This design was run with modified .lib files in place of the original ASAP7 PDK's. Gate delays, capacitances and power were changed (see the excerpt below), so these are not the results of the original ASAP7. The PDK's .lef, .gds and wire RC files are unchanged.

$ cat config.mk
export PLATFORM = asap7
export DESIGN_NAME = fetch_stage
export DESIGN_NICKNAME = d
export VERILOG_FILES = /design/src/rtl/pipeline_pkg.sv /design/src/rtl/pc_reg.sv /design/src/rtl/fetch_stage.sv
export SDC_FILE = /design/constraint.sdc
export NUM_CORES = 1
export LEC_CHECK = 0
export BC_NLDM_LIB_FILES = /design/modified/asap7sc7p5t_AO_RVT_FF_nldm_211120.lib /design/modified/asap7sc7p5t_INVBUF_RVT_FF_nldm_220122.lib /design/modified/asap7sc7p5t_OA_RVT_FF_nldm_211120.lib /design/modified/asap7sc7p5t_SIMPLE_RVT_FF_nldm_211120.lib /design/modified/asap7sc7p5t_SEQ_RVT_FF_nldm_220123.lib
export BUFFER_PORTS_ARGS = -buffer_cell BUFx2_ASAP7_75t_R
export CAP_MARGIN = 20
export CORE_MARGIN = 0.75
export CORE_UTILIZATION = 40
export CORNER = BC
export CTS_CLUSTER_DIAMETER = 25
export DETAILED_ROUTE_END_ITERATION = 8
export HOLD_SLACK_MARGIN = 12.0
export PLACE_DENSITY = 0.68
export SYNTH_ARGS = -nofsm -noshare
export SYNTH_HDL_FRONTEND = slang
export SYNTH_SLANG_ARGS = --single-unit
$ cat constraint.sdc
# times in ps, capacitances in fF
create_clock -name i_clk -period 344 [get_ports i_clk]
set_input_delay 17.2 -clock i_clk [delete_from_list [all_inputs] [get_ports i_clk]]
set_output_delay 17.2 -clock i_clk [all_outputs]
set_load 0.5 [all_outputs]
$ cat src/rtl/pipeline_pkg.sv
// Shared pipeline types and constants for the IF stage and its consumers.
package pipeline_pkg;

  localparam logic [31:0] NOP_INSTR = 32'h0000_0013;
  localparam logic [31:0] RESET_PC  = 32'h0000_0000;

  typedef struct packed {
    logic [31:0] pc;
    logic [31:0] pc4;
    logic [31:0] instr;
    logic        valid;
  } if_id_t;

endpackage

$ cat src/rtl/pc_reg.sv
// Program counter register with redirect/stall next-PC selection.
// Also flags misaligned redirect targets.
module pc_reg #(
  parameter logic [31:0] RESET_PC = 32'h0000_0000
) (
  input  logic        i_clk,
  input  logic        i_reset,
  input  logic        i_stall,
  input  logic        i_redirect,
  input  logic [31:0] i_redirect_pc,
  output logic [31:0] o_pc,
  output logic [31:0] o_pc4,
  output logic        o_misalign
);

  logic [31:0] pc_next;

  assign o_pc4 = o_pc + 32'd4;

  // Redirect beats stall: a stalled instruction is on the wrong path anyway.
  always_comb begin
    pc_next = o_pc4;
    if (i_redirect)
      pc_next = {i_redirect_pc[31:2], 2'b00};
    else if (i_stall)
      pc_next = o_pc;
  end

  always_ff @(posedge i_clk or posedge i_reset) begin
    if (i_reset) begin
      o_pc       <= RESET_PC;
      o_misalign <= 1'b0;
    end else begin
      o_pc       <= pc_next;
      o_misalign <= i_redirect & (|i_redirect_pc[1:0]);
    end
  end

endmodule

$ cat src/rtl/fetch_stage.sv
// Instruction fetch stage: PC register plus the IF/ID pipeline register.
// Out-of-range fetches turn into bubbles while the PC keeps advancing.
module fetch_stage #(
  parameter logic [31:0] RESET_PC   = pipeline_pkg::RESET_PC,
  parameter int          IMEM_BYTES = 8192,
  parameter logic [31:0] NOP_INSTR  = pipeline_pkg::NOP_INSTR
) (
  input  logic        i_clk,
  input  logic        i_reset,
  output logic [31:0] o_pc,
  input  logic [31:0] i_instr,
  input  logic        i_stall,
  input  logic        i_flush,
  input  logic        i_redirect,
  input  logic [31:0] i_redirect_pc,
  output logic [31:0] o_if_id_pc,
  output logic [31:0] o_if_id_pc4,
  output logic [31:0] o_if_id_instr,
  output logic        o_if_id_valid,
  output logic        o_misalign,
  output logic        o_pc_oob,
  output logic [31:0] o_fetch_count
);

  import pipeline_pkg::*;

  localparam logic [31:0] IMEM_LIMIT = 32'(IMEM_BYTES);

  logic [31:0] pc4;
  if_id_t      if_id;
  logic [31:0] fetch_count;

  pc_reg #(
    .RESET_PC (RESET_PC)
  ) u_pc_reg (
    .i_clk         (i_clk),
    .i_reset       (i_reset),
    .i_stall       (i_stall),
    .i_redirect    (i_redirect),
    .i_redirect_pc (i_redirect_pc),
    .o_pc          (o_pc),
    .o_pc4         (pc4),
    .o_misalign    (o_misalign)
  );

  assign o_pc_oob = (o_pc >= IMEM_LIMIT);

  // Bubbles keep pc/pc4 so the register still points somewhere sensible.
  always_ff @(posedge i_clk or posedge i_reset) begin
    if (i_reset) begin
      if_id.pc    <= 32'd0;
      if_id.pc4   <= 32'd4;
      if_id.instr <= NOP_INSTR;
      if_id.valid <= 1'b0;
      fetch_count <= 32'd0;
    end else if (i_redirect || i_flush) begin
      if_id.instr <= NOP_INSTR;
      if_id.valid <= 1'b0;
    end else if (!i_stall) begin
      if_id.pc    <= o_pc;
      if_id.pc4   <= pc4;
      if_id.instr <= o_pc_oob ? NOP_INSTR : i_instr;
      if_id.valid <= !o_pc_oob;
      if (!o_pc_oob)
        fetch_count <= fetch_count + 32'd1;
    end
  end

  assign o_if_id_pc    = if_id.pc;
  assign o_if_id_pc4   = if_id.pc4;
  assign o_if_id_instr = if_id.instr;
  assign o_if_id_valid = if_id.valid;
  assign o_fetch_count = fetch_count;

endmodule

$ cat asap7_excerpts/config.mk
# Excerpt of asap7/config.mk
# A value set with ?= is a default, which the design's own settings replace.
export DONT_USE_CELLS          = *x1p*_ASAP7* *xp*_ASAP7*
export DONT_USE_CELLS          += SDF* ICG*
export MIN_ROUTING_LAYER       ?= M2
export MIN_CLK_ROUTING_LAYER   ?= M4
export MAX_ROUTING_LAYER       ?= M7
$ cat asap7_excerpts/tech.lef
# Excerpt of asap7/lef/asap7_tech_1x_201209.lef
LAYER M1
  TYPE ROUTING ;
  DIRECTION VERTICAL ;
  PITCH 0.036 ;
  WIDTH 0.018 ;
END M1
LAYER M2
  TYPE ROUTING ;
  DIRECTION HORIZONTAL ;
  WIDTH 0.018 ;
  PITCH 0.045 0.036 ;
END M2
LAYER M3
  TYPE ROUTING ;
  DIRECTION VERTICAL ;
  PITCH 0.036 ;
  WIDTH 0.018 ;
END M3
LAYER M4
  TYPE ROUTING ;
  DIRECTION HORIZONTAL ;
  PITCH 0.048 ;
  WIDTH 0.024 ;
END M4
LAYER M5
  TYPE ROUTING ;
  DIRECTION VERTICAL ;
  PITCH 0.048 ;
  WIDTH 0.024 ;
END M5
LAYER M6
  TYPE ROUTING ;
  DIRECTION HORIZONTAL ;
  PITCH 0.064 ;
  WIDTH 0.032 ;
END M6
LAYER M7
  TYPE ROUTING ;
  DIRECTION VERTICAL ;
  PITCH 0.064 ;
  WIDTH 0.032 ;
  TYPE ROUTING ;
  DIRECTION VERTICAL ;
END M7
# Excerpt of asap7/lef/asap7sc7p5t_28_R_1x_220121a.lef
SITE asap7sc7p5t
  CLASS CORE ;
  SIZE 0.054 BY 0.270 ;
END asap7sc7p5t
$ cat asap7_excerpts/setRC.tcl
# Excerpt of asap7/setRC.tcl
# kohm/um and fF/um, for estimates until the routed wires are extracted.
set_layer_rc -layer M2 -resistance 4.62311E-02 -capacitance 1.84542E-01
set_layer_rc -layer M3 -resistance 3.63251E-02 -capacitance 1.53955E-01
set_layer_rc -layer M4 -resistance 2.03083E-02 -capacitance 1.89434E-01
set_layer_rc -layer M5 -resistance 1.93005E-02 -capacitance 1.71593E-01
set_layer_rc -layer M6 -resistance 1.18619E-02 -capacitance 1.76146E-01
set_layer_rc -layer M7 -resistance 1.25311E-02 -capacitance 1.47030E-01
set_wire_rc -signal -resistance 3.23151E-02 -capacitance 1.73323E-01
set_wire_rc -clock -resistance 5.13971E-02 -capacitance 1.44549E-01
$ cat asap7_excerpts/modified/cells.lib
/* modified .lib (not the original values) */
/* Excerpt of the modified library that the flow read. It holds, for a selection of cell families,
   the type with the most total area after synthesis. It also covers part of the worst setup path
   after synthesis. Some of that path's arcs have their delay table, with only the index points near
   the path's slews and loads. Of an arc's conditions, only those that set its delay on the path are
   kept. Further tables are examples, with their first few index points only. Units and nominal
   conditions, the same in each file, are given once. Other cells, attributes and tables are
   omitted. */
/* /design/modified/asap7sc7p5t_AO_RVT_FF_nldm_211120.lib (modified) */
library (asap7sc7p5t_AO_RVT_FF_nldm_211120) {
  delay_model : table_lookup;
  capacitive_load_unit (1,ff);
  leakage_power_unit : "1pW";
  time_unit : "1ps";
  voltage_unit : "1V";
  nom_voltage : 0.77;
  lu_table_template (delay_template_7x7_x1) {
    variable_1 : input_net_transition;
    variable_2 : total_output_net_capacitance;
  }
  cell (AO21x1_ASAP7_75t_R) {
    area : 0.08748;
    leakage_power () {
      value : 29.5254;
    }
    pin (Y) {
      direction : output;
      function : "(A1 * A2) + (B)";
      max_capacitance : 46.08;
      timing () {
        related_pin : "B";
        timing_sense : positive_unate;
        timing_type : combinational;
        when : "(!A1 * A2)";
        cell_rise (delay_template_7x7_x1) {
          index_1 ("5, 10, 20");
          index_2 ("0.72, 1.44, 2.88");
          values ( \
            "11.067, 13.3511, 17.5433", \
            "12.66, 14.9141, 19.1194", \
            "14.93, 17.2307, 21.478" \
          );
        }
      }
    }
    pin (A1) {
      direction : input;
      capacitance : 0.471206;
    }
    pin (A2) {
      direction : input;
      capacitance : 0.481971;
    }
    pin (B) {
      direction : input;
      capacitance : 0.482192;
    }
  }
}
/* /design/modified/asap7sc7p5t_INVBUF_RVT_FF_nldm_220122.lib (modified) */
library (asap7sc7p5t_INVBUF_RVT_FF_nldm_211120) {
  lu_table_template (delay_template_7x7_x1) {
    variable_1 : input_net_transition;
    variable_2 : total_output_net_capacitance;
  }
  power_lut_template (power_template_7x7_x1) {
    variable_1 : input_transition_time;
    variable_2 : total_output_net_capacitance;
  }
  cell (BUFx2_ASAP7_75t_R) {
    area : 0.0729;
    leakage_power () {
      value : 33.0519;
    }
    pin (Y) {
      direction : output;
      function : "A";
      max_capacitance : 92.16;
      timing () {
        related_pin : "A";
        timing_sense : positive_unate;
        timing_type : combinational;
        cell_fall (delay_template_7x7_x1) {
          index_1 ("10, 20, 40, 80");
          index_2 ("5.76, 11.52");
          values ( \
            "19.9797, 26.5726", \
            "22.9599, 29.5127", \
            "27.7223, 34.3612", \
            "34.2892, 41.1119" \
          );
        }
      }
    }
    pin (A) {
      direction : input;
      capacitance : 0.617435;
    }
  }
  cell (INVx1_ASAP7_75t_R) {
    area : 0.04374;
    leakage_power () {
      value : 23.8098;
    }
    pin (Y) {
      direction : output;
      function : "!A";
      max_capacitance : 46.08;
      timing () {
        related_pin : "A";
        timing_sense : negative_unate;
        timing_type : combinational;
        cell_rise (delay_template_7x7_x1) {
          index_1 ("5, 10");
          index_2 ("0.72, 1.44, 2.88");
          values ( \
            "3.86104, 5.32916, 8.20395", \
            "4.9598, 6.57931, 9.44115" \
          );
        }
      }
      internal_power () {
        related_pin : "A";
        rise_power (power_template_7x7_x1) {
          index_1 ("5, 10");
          index_2 ("0.72, 1.44");
          values ( \
            "0.263833, 0.271723", \
            "0.254026, 0.258774" \
          );
        }
      }
    }
    pin (A) {
      direction : input;
      capacitance : 0.492276;
    }
  }
}
/* /design/modified/asap7sc7p5t_OA_RVT_FF_nldm_211120.lib (modified) */
library (asap7sc7p5t_OA_RVT_FF_nldm_211120) {
  lu_table_template (delay_template_7x7_x1) {
    variable_1 : input_net_transition;
    variable_2 : total_output_net_capacitance;
  }
  cell (OA21x2_ASAP7_75t_R) {
    area : 0.10206;
    leakage_power () {
      value : 87.6108;
    }
    pin (Y) {
      direction : output;
      function : "(A1 * B) + (A2 * B)";
      max_capacitance : 92.16;
    }
    pin (A1) {
      direction : input;
      capacitance : 0.612173;
    }
    pin (A2) {
      direction : input;
      capacitance : 0.642005;
    }
    pin (B) {
      direction : input;
      capacitance : 0.629958;
    }
  }
  cell (OAI21x1_ASAP7_75t_R) {
    area : 0.11664;
    pin (Y) {
      direction : output;
      function : "(!A1 * !A2) + (!B)";
      max_capacitance : 46.08;
      timing () {
        related_pin : "A1";
        timing_sense : negative_unate;
        timing_type : combinational;
        cell_rise (delay_template_7x7_x1) {
          index_1 ("20, 40");
          index_2 ("0.72, 1.44, 2.88");
          values ( \
            "11.7583, 14.1142, 18.1371", \
            "15.2088, 18.2732, 23.4364" \
          );
        }
      }
    }
    pin (A1) {
      direction : input;
      capacitance : 1.22682;
    }
    pin (A2) {
      direction : input;
      capacitance : 1.06813;
    }
    pin (B) {
      direction : input;
      capacitance : 1.3651;
    }
  }
}
/* /design/modified/asap7sc7p5t_SIMPLE_RVT_FF_nldm_211120.lib (modified) */
library (asap7sc7p5t_SIMPLE_RVT_FF_nldm_250407) {
  lu_table_template (delay_template_7x7) {
    variable_1 : input_net_transition;
    variable_2 : total_output_net_capacitance;
  }
  power_lut_template (power_template_7x7) {
    variable_1 : input_transition_time;
    variable_2 : total_output_net_capacitance;
  }
  cell (AND2x2_ASAP7_75t_R) {
    area : 0.08748;
    cell_leakage_power : 44.7809;
    leakage_power () {
      value : 44.7809;
    }
    pin (Y) {
      direction : output;
      function : "(A * B)";
      max_capacitance : 92.16;
    }
    pin (A) {
      direction : input;
      capacitance : 0.576838;
    }
    pin (B) {
      direction : input;
      capacitance : 0.588551;
    }
  }
  cell (AND3x1_ASAP7_75t_R) {
    area : 0.08748;
    pin (Y) {
      direction : output;
      function : "(A * B * C)";
      max_capacitance : 46.08;
      timing () {
        related_pin : "C";
        timing_sense : positive_unate;
        timing_type : combinational;
        cell_rise (delay_template_7x7) {
          index_1 ("10, 20, 40");
          index_2 ("0.72, 1.44");
          values ( \
            "13.531, 15.5073", \
            "14.442, 16.4248", \
            "15.7546, 17.7928" \
          );
        }
      }
    }
    pin (A) {
      direction : input;
      capacitance : 0.666388;
    }
    pin (B) {
      direction : input;
      capacitance : 0.624696;
    }
    pin (C) {
      direction : input;
      capacitance : 0.658325;
    }
  }
  cell (NAND2x1_ASAP7_75t_R) {
    area : 0.08748;
    cell_leakage_power : 27.0184;
    leakage_power () {
      value : 27.0184;
    }
    pin (Y) {
      direction : output;
      function : "(!A) + (!B)";
      max_capacitance : 46.08;
      timing () {
        related_pin : "A";
        timing_sense : negative_unate;
        timing_type : combinational;
        cell_rise (delay_template_7x7) {
          index_1 ("5, 10, 20");
          index_2 ("0.72, 1.44, 2.88");
          values ( \
            "5.66111, 7.12276, 9.96399", \
            "6.85761, 8.32799, 11.1886", \
            "8.97484, 10.7244, 13.6977" \
          );
        }
      }
    }
    pin (A) {
      direction : input;
      capacitance : 1.07898;
    }
    pin (B) {
      direction : input;
      capacitance : 1.08055;
    }
  }
  cell (NOR2x1_ASAP7_75t_R) {
    area : 0.08748;
    cell_leakage_power : 21.5603;
    leakage_power () {
      value : 21.5603;
    }
    pin (Y) {
      direction : output;
      function : "(!A * !B)";
      max_capacitance : 46.08;
      timing () {
        related_pin : "A";
        timing_sense : negative_unate;
        timing_type : combinational;
        cell_rise (delay_template_7x7) {
          index_1 ("5, 10, 20");
          index_2 ("0.72, 1.44");
          values ( \
            "7.2763, 9.30214", \
            "8.58328, 10.6738", \
            "10.2671, 12.7595" \
          );
        }
      }
    }
    pin (A) {
      direction : input;
      capacitance : 1.05676;
    }
    pin (B) {
      direction : input;
      capacitance : 1.07106;
    }
  }
  cell (OR3x1_ASAP7_75t_R) {
    area : 0.08748;
    cell_leakage_power : 45.1402;
    leakage_power () {
      value : 45.1402;
    }
    pin (Y) {
      direction : output;
      function : "(A) + (B) + (C)";
      max_capacitance : 46.08;
    }
    pin (A) {
      direction : input;
      capacitance : 0.509882;
    }
    pin (B) {
      direction : input;
      capacitance : 0.478286;
    }
    pin (C) {
      direction : input;
      capacitance : 0.504089;
    }
  }
  cell (OR5x1_ASAP7_75t_R) {
    area : 0.11664;
    pin (Y) {
      direction : output;
      function : "(A) + (B) + (C) + (D) + (E)";
      max_capacitance : 46.08;
      timing () {
        related_pin : "E";
        timing_sense : positive_unate;
        timing_type : combinational;
        cell_fall (delay_template_7x7) {
          index_1 ("10, 20, 40, 80");
          index_2 ("0.72, 1.44");
          values ( \
            "34.9314, 38.352", \
            "36.5022, 39.9254", \
            "39.0701, 42.5093", \
            "42.3212, 45.8678" \
          );
        }
      }
    }
    pin (A) {
      direction : input;
      capacitance : 0.442525;
    }
    pin (B) {
      direction : input;
      capacitance : 0.407533;
    }
    pin (C) {
      direction : input;
      capacitance : 0.40597;
    }
    pin (D) {
      direction : input;
      capacitance : 0.406286;
    }
    pin (E) {
      direction : input;
      capacitance : 0.438086;
    }
  }
  cell (TIEHIx1_ASAP7_75t_R) {
    area : 0.04374;
    cell_leakage_power : 0.510259;
    leakage_power () {
      value : 0.510259;
    }
    pin (H) {
      direction : output;
      function : "1";
    }
  }
  cell (XNOR2x2_ASAP7_75t_R) {
    area : 0.16038;
    cell_leakage_power : 118.861;
    leakage_power () {
      value : 118.861;
    }
    pin (Y) {
      direction : output;
      function : "(A * B) + (!A * !B)";
      max_capacitance : 92.16;
      timing () {
        related_pin : "A";
        timing_sense : non_unate;
        timing_type : combinational;
        cell_rise (delay_template_7x7) {
          index_1 ("5, 10, 20");
          index_2 ("1.44, 2.88");
          values ( \
            "17.2103, 19.0922", \
            "18.1693, 20.0557", \
            "19.8477, 21.7317" \
          );
        }
      }
      internal_power () {
        related_pin : "B";
        rise_power (power_template_7x7) {
          index_1 ("5, 10");
          index_2 ("1.44, 2.88");
          values ( \
            "2.05002, 2.08237", \
            "2.03043, 2.06085" \
          );
        }
      }
    }
    pin (A) {
      direction : input;
      capacitance : 0.909082;
    }
    pin (B) {
      direction : input;
      capacitance : 0.852046;
    }
  }
}
/* /design/modified/asap7sc7p5t_SEQ_RVT_FF_nldm_220123.lib (modified) */
library (asap7sc7p5t_SEQ_RVT_FF_nldm_220123) {
  lu_table_template (delay_template_7x7) {
    variable_1 : input_net_transition;
    variable_2 : total_output_net_capacitance;
  }
  power_lut_template (passive_power_template_7x1) {
    variable_1 : input_transition_time;
  }
  cell (DFFASRHQNx1_ASAP7_75t_R) {
    area : 0.37908;
    leakage_power () {
      value : 148.723;
    }
    pin (QN) {
      direction : output;
      function : "IQN";
      max_capacitance : 46.08;
      timing () {
        related_pin : "CLK";
        timing_sense : non_unate;
        timing_type : rising_edge;
        cell_fall (delay_template_7x7) {
          index_1 ("5, 10");
          index_2 ("2.88, 5.76");
          values ( \
            "41.6134, 50.187", \
            "42.9821, 51.5532" \
          );
        }
      }
    }
    pin (CLK) {
      direction : input;
      capacitance : 0.452837;
      internal_power () {
        when : "(!D * !RESETN * !SETN * !QN)";
        rise_power (passive_power_template_7x1) {
          index_1 ("5, 10");
          values ( \
            "0.337845, 0.332957" \
          );
        }
      }
    }
    pin (D) {
      direction : input;
      capacitance : 0.561086;
    }
    pin (RESETN) {
      direction : input;
      capacitance : 0.722618;
    }
    pin (SETN) {
      direction : input;
      capacitance : 1.04801;
    }
    ff (IQN,IQNN) {
      clear : "!SETN";
      clocked_on : "CLK";
      next_state : "!D";
      preset : "!RESETN";
    }
  }
}
The following results are with the modified .lib, not the original.
Word-level counts from Yosys, hierarchy flattened
Cells that the tools add are included.

Flip-flop bits (word level): 162. Bits of input ports: 69. Output and inout bits: 163. Logic and storage cells: 26.

Add/sub/neg operators: 2. $lt $le $gt $ge: 1. Equality and inequality tests: 2. Multiplexer cells: 5. Bitwise gates (word level): 4. Reduce and logical (&&, ||, !) cells: 5.

Operator list (count): 32-bit two-way mux (3); 33-bit two-way mux (2); 32-bit by 1-bit adder with 32-bit output (second input constant) (1); 32-bit by 3-bit adder with 32-bit output (second input constant) (1); 32-bit by 14-bit greater-or-equal comparator with 1-bit output (second input constant) (1); 2-bit by 1-bit inequality test with 1-bit output (second input constant) (2); 1-bit NOT (3); 3-bit AND reduction (1); 2-bit AND reduction (1); 2-bit OR reduction (1); 1-bit AND (1); 1-bit logical NOT (1); 1-bit logical OR (1).

Logic depth before layout (Yosys ltp)
Depth after elaboration: 4. Gate-level depth with buffers: 8. Gate-level depth less buffers: 5.

Modules after synthesis
Synthesis repeated with hierarchy kept, for this count alone.

Cell total of the unflattened synthesis: 871. Area total of the unflattened synthesis: 125.213 um^2.

Modules (own cells, without submodules): fetch_stage (times used 1, cells an instance 566, area each 84.695 um^2, seq. area each 48.901 um^2); pc_reg (times used 1, cells an instance 305, area each 40.518 um^2, seq. area each 11.751 um^2).

Worst setup path before layout
No wires, ideal clock.

Path kind: register -> register. Start point: register u_pc_reg.o_pc[6]. End point: register if_id (netlist bit o_if_id_pc4[18]). Setup time: 13.1 ps. Data arrival time: 221.4 ps. Data required time: 330.9 ps. Slack: 109.4 ps. Cell stages (with the launch flop): 9. Path buffers: 3. Period minus slack after synthesis: 234.6 ps. Path through: DFFASRHQNx1 > OR5x1 > BUFx3 > OR4x1 > BUFx2 > BUFx2 > OAI21x1 > AND3x1 > AO21x1.

Word-level cells in the longest chain between the ends: 1.

Ends and longest elaborated chain: start: declaration (line pc_reg.sv:11) `output logic [31:0] o_pc,`; start signal: assignment (line pc_reg.sv:34) `o_pc <= pc_next;`; 32-bit by 3-bit adder with 32-bit output (line pc_reg.sv:18) `assign o_pc4 = o_pc + 32'd4;`; end: declaration (line fetch_stage.sv:30) `if_id_t if_id;`.

Every way passes these cells. A chain may end at the register's enable or synchronous reset.

Worst setup path after layout
Start point: register u_pc_reg.o_pc[6]. End point: register u_pc_reg.o_pc[22].

Word-level cells in the longest chain between the ends: 3.

Ends and longest elaborated chain: 32-bit by 3-bit adder with 32-bit output (line pc_reg.sv:18); 32-bit two-way mux (line pc_reg.sv:25) `else if (i_stall)`; 32-bit two-way mux (line pc_reg.sv:23) `if (i_redirect)`.

Every way passes these cells. The select of a mux whose other input is x is not followed.

The excerpt's cells in the synthesized netlist
Instances and area: DFFASRHQNx1 (count 156, total area 59.136 um^2); XNOR2x2 (count 55, total area 8.821 um^2); INVx1 (count 163, total area 7.130 um^2); AO21x1 (count 52, total area 4.549 um^2); OA21x2 (count 39, total area 3.980 um^2); BUFx2 (count 53, total area 3.864 um^2); AND2x2 (count 37, total area 3.237 um^2); OR3x1 (count 37, total area 3.237 um^2); NAND2x1 (count 36, total area 3.149 um^2); OAI21x1 (count 22, total area 2.566 um^2); OR5x1 (count 18, total area 2.100 um^2); AND3x1 (count 23, total area 2.012 um^2); NOR2x1 (count 10, total area 0.875 um^2); TIEHIx1 (count 1, total area 0.044 um^2); types not in the excerpt (13) (count 97, total area 11.300 um^2); total (count 799, total area 115.998 um^2).

Cell delays on the worst setup path before layout
No wires, ideal clock.

Path kind: register -> register. Launch clock arrival: 0.0 ps.

Arc by arc: DFFASRHQNx1 (timing arc CLK to QN, edges rise to fall, input slew 0.0 ps, fanout 4, output load 3.35 fF, arc delay 41.7 ps, arrival at the output 41.7 ps); OR5x1 (timing arc E to Y, edges fall to fall, input slew 25.9 ps, fanout 1, output load 0.74 fF, arc delay 37.4 ps, arrival at the output 79.0 ps); BUFx3 (timing arc A to Y, edges fall to fall, input slew 12.5 ps, fanout 10, output load 6.55 fF, arc delay 18.6 ps, arrival at the output 97.6 ps); OR4x1 (timing arc B to Y, edges fall to fall, input slew 13.4 ps, fanout 5, output load 2.67 fF, arc delay 34.9 ps, arrival at the output 132.5 ps); BUFx2 (timing arc A to Y, edges fall to fall, input slew 21.5 ps, fanout 10, output load 7.24 fF, arc delay 25.0 ps, arrival at the output 157.5 ps); BUFx2 (timing arc A to Y, edges fall to fall, input slew 20.0 ps, fanout 10, output load 9.60 fF, arc delay 27.3 ps, arrival at the output 184.8 ps); OAI21x1 (timing arc A1 to Y, edges fall to rise, input slew 25.3 ps, fanout 1, output load 0.66 fF, arc delay 12.5 ps, arrival at the output 197.2 ps); AND3x1 (timing arc C to Y, edges rise to rise, input slew 14.5 ps, fanout 1, output load 0.48 fF, arc delay 13.3 ps, arrival at the output 210.5 ps); AO21x1 (timing arc B to Y, edges rise to rise, input slew 6.1 ps, fanout 1, output load 0.56 fF, arc delay 10.9 ps, arrival at the output 221.4 ps).

Data arrival time: 221.4 ps. Data required time: 330.9 ps. Slack: 109.4 ps.

The following results are with the modified .lib, not the original.
==> results.json <==
{
  "reg2reg_to": "u_pc_reg.o_pc[22]",
  "fp.dieW_um": 18.5,
  "grt_usage_pct": 10.6,
  "min_to": "o_if_id_instr[18]",
  "holdCritPathClass": "in -> reg",
  "cp-end-kind": "flip-flop",
  "netlist_area_um2": 116,
  "routedLengthm2_um": 1020,
  "wl_m4_um": 397,
  "path_clk_slew_ps": 13,
  "post-cts-setup-buffers": 0,
  "vias": 9970,
  "synth_area_leaders": "DFFASRHQNx1 (51%), XNOR2x2 (7.6%), INVx1 (6.1%)",
  "synthArstFlopShare_pct": 100,
  "synth_top_area_share_pct": 51.0,
  "rsz0062_at_grt": "false",
  "cts_tree": "done",
  "dp_hpwl_um": 1960,
  "grt_max_degree": 59,
  "clock.fmax_ghz": 3.31,
  "crit_path_start_kind": "flip-flop",
  "yosysWarningCount": 1,
  "worst-path-max-fanout": 17,
  "die_area_um2": 343,
  "clockBufferDepth": 2,
  "synth_ff_type": "DFFASRHQNx1",
  "grt_pass1_vias": 9369,
  "cts-root-buf": "BUFx4",
  "num_rows": 62,
  "nets": 1505,
  "finalSetupTns_ps": 0,
  "io_buffers": 225,
  "setup_slack_ps": 41.7,
  "syn2layout_area_growth_pct": 43.7,
  "io-pin-count": 232,
  "wl_per_cell_um": 1.91,
  "holdBufCountCts": 260,
  "arrival_ps": 352,
  "rr_startpoint": "u_pc_reg.o_pc[6]",
  "dp_cells": 1264,
  "timing.slew.headroom_pct": 51.7,
  "synthCells": 799,
  "peakVddDrop_uv": 4050,
  "post-route-drc-count": 0,
  "r2r_slack_ps": 42,
  "ant_nets": 0,
  "vias_per_cell": 6.34,
  "design.core.area_um2": 285,
  "gp_congestion": 0.565,
  "ys_types": 27,
  "htree_levels": 4,
  "synth_common_cells": "INVx1 (163), DFFASRHQNx1 (156), XNOR2x2 (55)",
  "ys_ff_latch": 156,
  "synth_largest_area_cell": "DFFASRHQNx1",
  "top_layer_used": "M5",
  "hold_viol_final": 0,
  "post_cts_resized": 0,
  "worstMarginPinSlew_ps": 155,
  "first_iter_violations": 273,
  "p_per_area_nw_per_um2": 11300,
  "drv_slew": 0,
  "syn-mean-instance-area_um2": 0.145,
  "dr.pass1.iters": 4,
  "reg2reg_depth": 8,
  "status": "completed",
  "cap_violations": 0,
  "drt-total-wl_um": 3000,
  "crit_type": "reg -> reg",
  "clock_sinks": 156,
  "power_mw": 1.88,
  "antenna_cells": 0,
  "fin_crit_ps": 302,
  "numCtsBuffers": 17,
  "grt-ovfl-total": 0,
  "p_leak_nw": 46.8,
  "route.m3.wl_um": 1480,
  "hold_depth": 6,
  "fp.dieH_um": 18.5,
  "post-synth-top-count-cell": "INVx1",
  "clkLatencyLatePin_ps": 64,
  "stdcell_count": 1573,
  "grt_pass1_wl_um": 4690,
  "pre_cts_slack_ps": 72.6,
  "start_util_pct": 40.7,
  "skew_ps": 6.75,
  "min-delay-start": "i_instr[18]",
  "post-route-period-util_pct": 87.9,
  "setup_violations": 0,
  "drive_gt1_share_pct": 47.9,
  "required_ps": 393,
  "ys_seq_area_share_pct": 51.0
}
## state kept, by name, indices dropped and copies added (netlist names)
name	flops
u_pc_reg.o_misalign	1
o_if_id_valid	1
o_if_id_instr	32
o_if_id_pc4	30
o_if_id_pc	30
u_pc_reg.o_pc	30
o_fetch_count	32
## cell families (layout without fill, tap and decap cells)
family                    after synthesis  in the layout  share of synthesized area (%)
and+or+nand+nor                       208            208                           16.6
buffers and inverters                 218            708                           9.63
AOI/OAI and AO/OA                     158            158                           14.8
DFF                                   156            156                           51.0
xor gates and xnor gates               57             57                           7.88
other                                   2            162                         0.0754
## worst max-delay path: stages (launching register included)
cell and delay (ps):
DFFASRHQNx1 47, OR5x1 43, OR4x1 64, BUFx3 37, OR3x1 34, OAI21x1 12
AO221x1 22, BUFx2 13, BUFx2 11
## placed cells by master, fill, tap and decap left out, drive strengths merged
master / synthesis / layout
NAND2: 36 / 36
CKINVDC: 0 / 6
AND2: 37 / 37
OA211: 2 / 2
AND4: 6 / 6
BUF: 55 / 531
TIEHI: 1 / 156
AO31: 1 / 1
AO221: 5 / 5
AOI21: 1 / 1
XNOR2: 55 / 55
AO22: 33 / 33
OA22: 3 / 3
OR5: 18 / 18
OR4: 31 / 31
DFFASRHQN: 156 / 156
XOR2: 2 / 2
OA21: 39 / 39
AO21: 52 / 52
NOR2: 10 / 10
AND5: 1 / 1
OR3: 37 / 37
TIELO: 1 / 6
OR2: 9 / 9
OAI21: 22 / 22
INV: 163 / 171
AND3: 23 / 23
## where the power goes
group / switching (mW) / internal [mW] / total [mW]
clock: 0.285 / 0.448 / 0.733
combinational: 0.168 / 0.327 / 0.495
sequential: 0.0509 / 0.598 / 0.649
## area by class of cell
type / count / area [um2]
clock buffer: 18 / 3.69
clock inverter: 14 / 2.64
fill: 1427 / 118
inverter: 163 / 7.14
multi-input combinational: 423 / 45.6
sequential: 156 / 59.1
tap: 124 / 3.62
tie: 162 / 7.09
timing repair buffer: 513 / 37.8
## stage by stage
step                      hold WS [ps]  utilization (%)  cell area, um2
after floorplan                   20.8                -             123
after CTS                         2.62             58.1             165
after global placement            31.7             49.1             140
after detailed placement          31.9             49.2             140
after global routing              11.8             58.6             167
final                             14.8             58.6             167
## per-layer routing
metal	up-vias	track usage (%)
M6	0	0
M7	-	0
M3	820	21.5
M5	0	2.67
M1	3698	-
M4	127	3.66
M2	5325	24.1
## worst max path at each step
stage                            startpoint                end  slack [ps]  cells after the start
final                      u_pc_reg.o_pc[6]  u_pc_reg.o_pc[22]          42                      8
after global routing      u_pc_reg.o_pc[11]  u_pc_reg.o_pc[22]          33                      8
after floorplan                     i_reset   o_if_id_instr[0]          56                      1
after global placement     u_pc_reg.o_pc[6]  u_pc_reg.o_pc[22]          75                      6
after detailed placement   u_pc_reg.o_pc[2]  u_pc_reg.o_pc[22]          73                      6
after CTS                  u_pc_reg.o_pc[2]  u_pc_reg.o_pc[22]          56                      7
(Power assumes the default switching activity.)
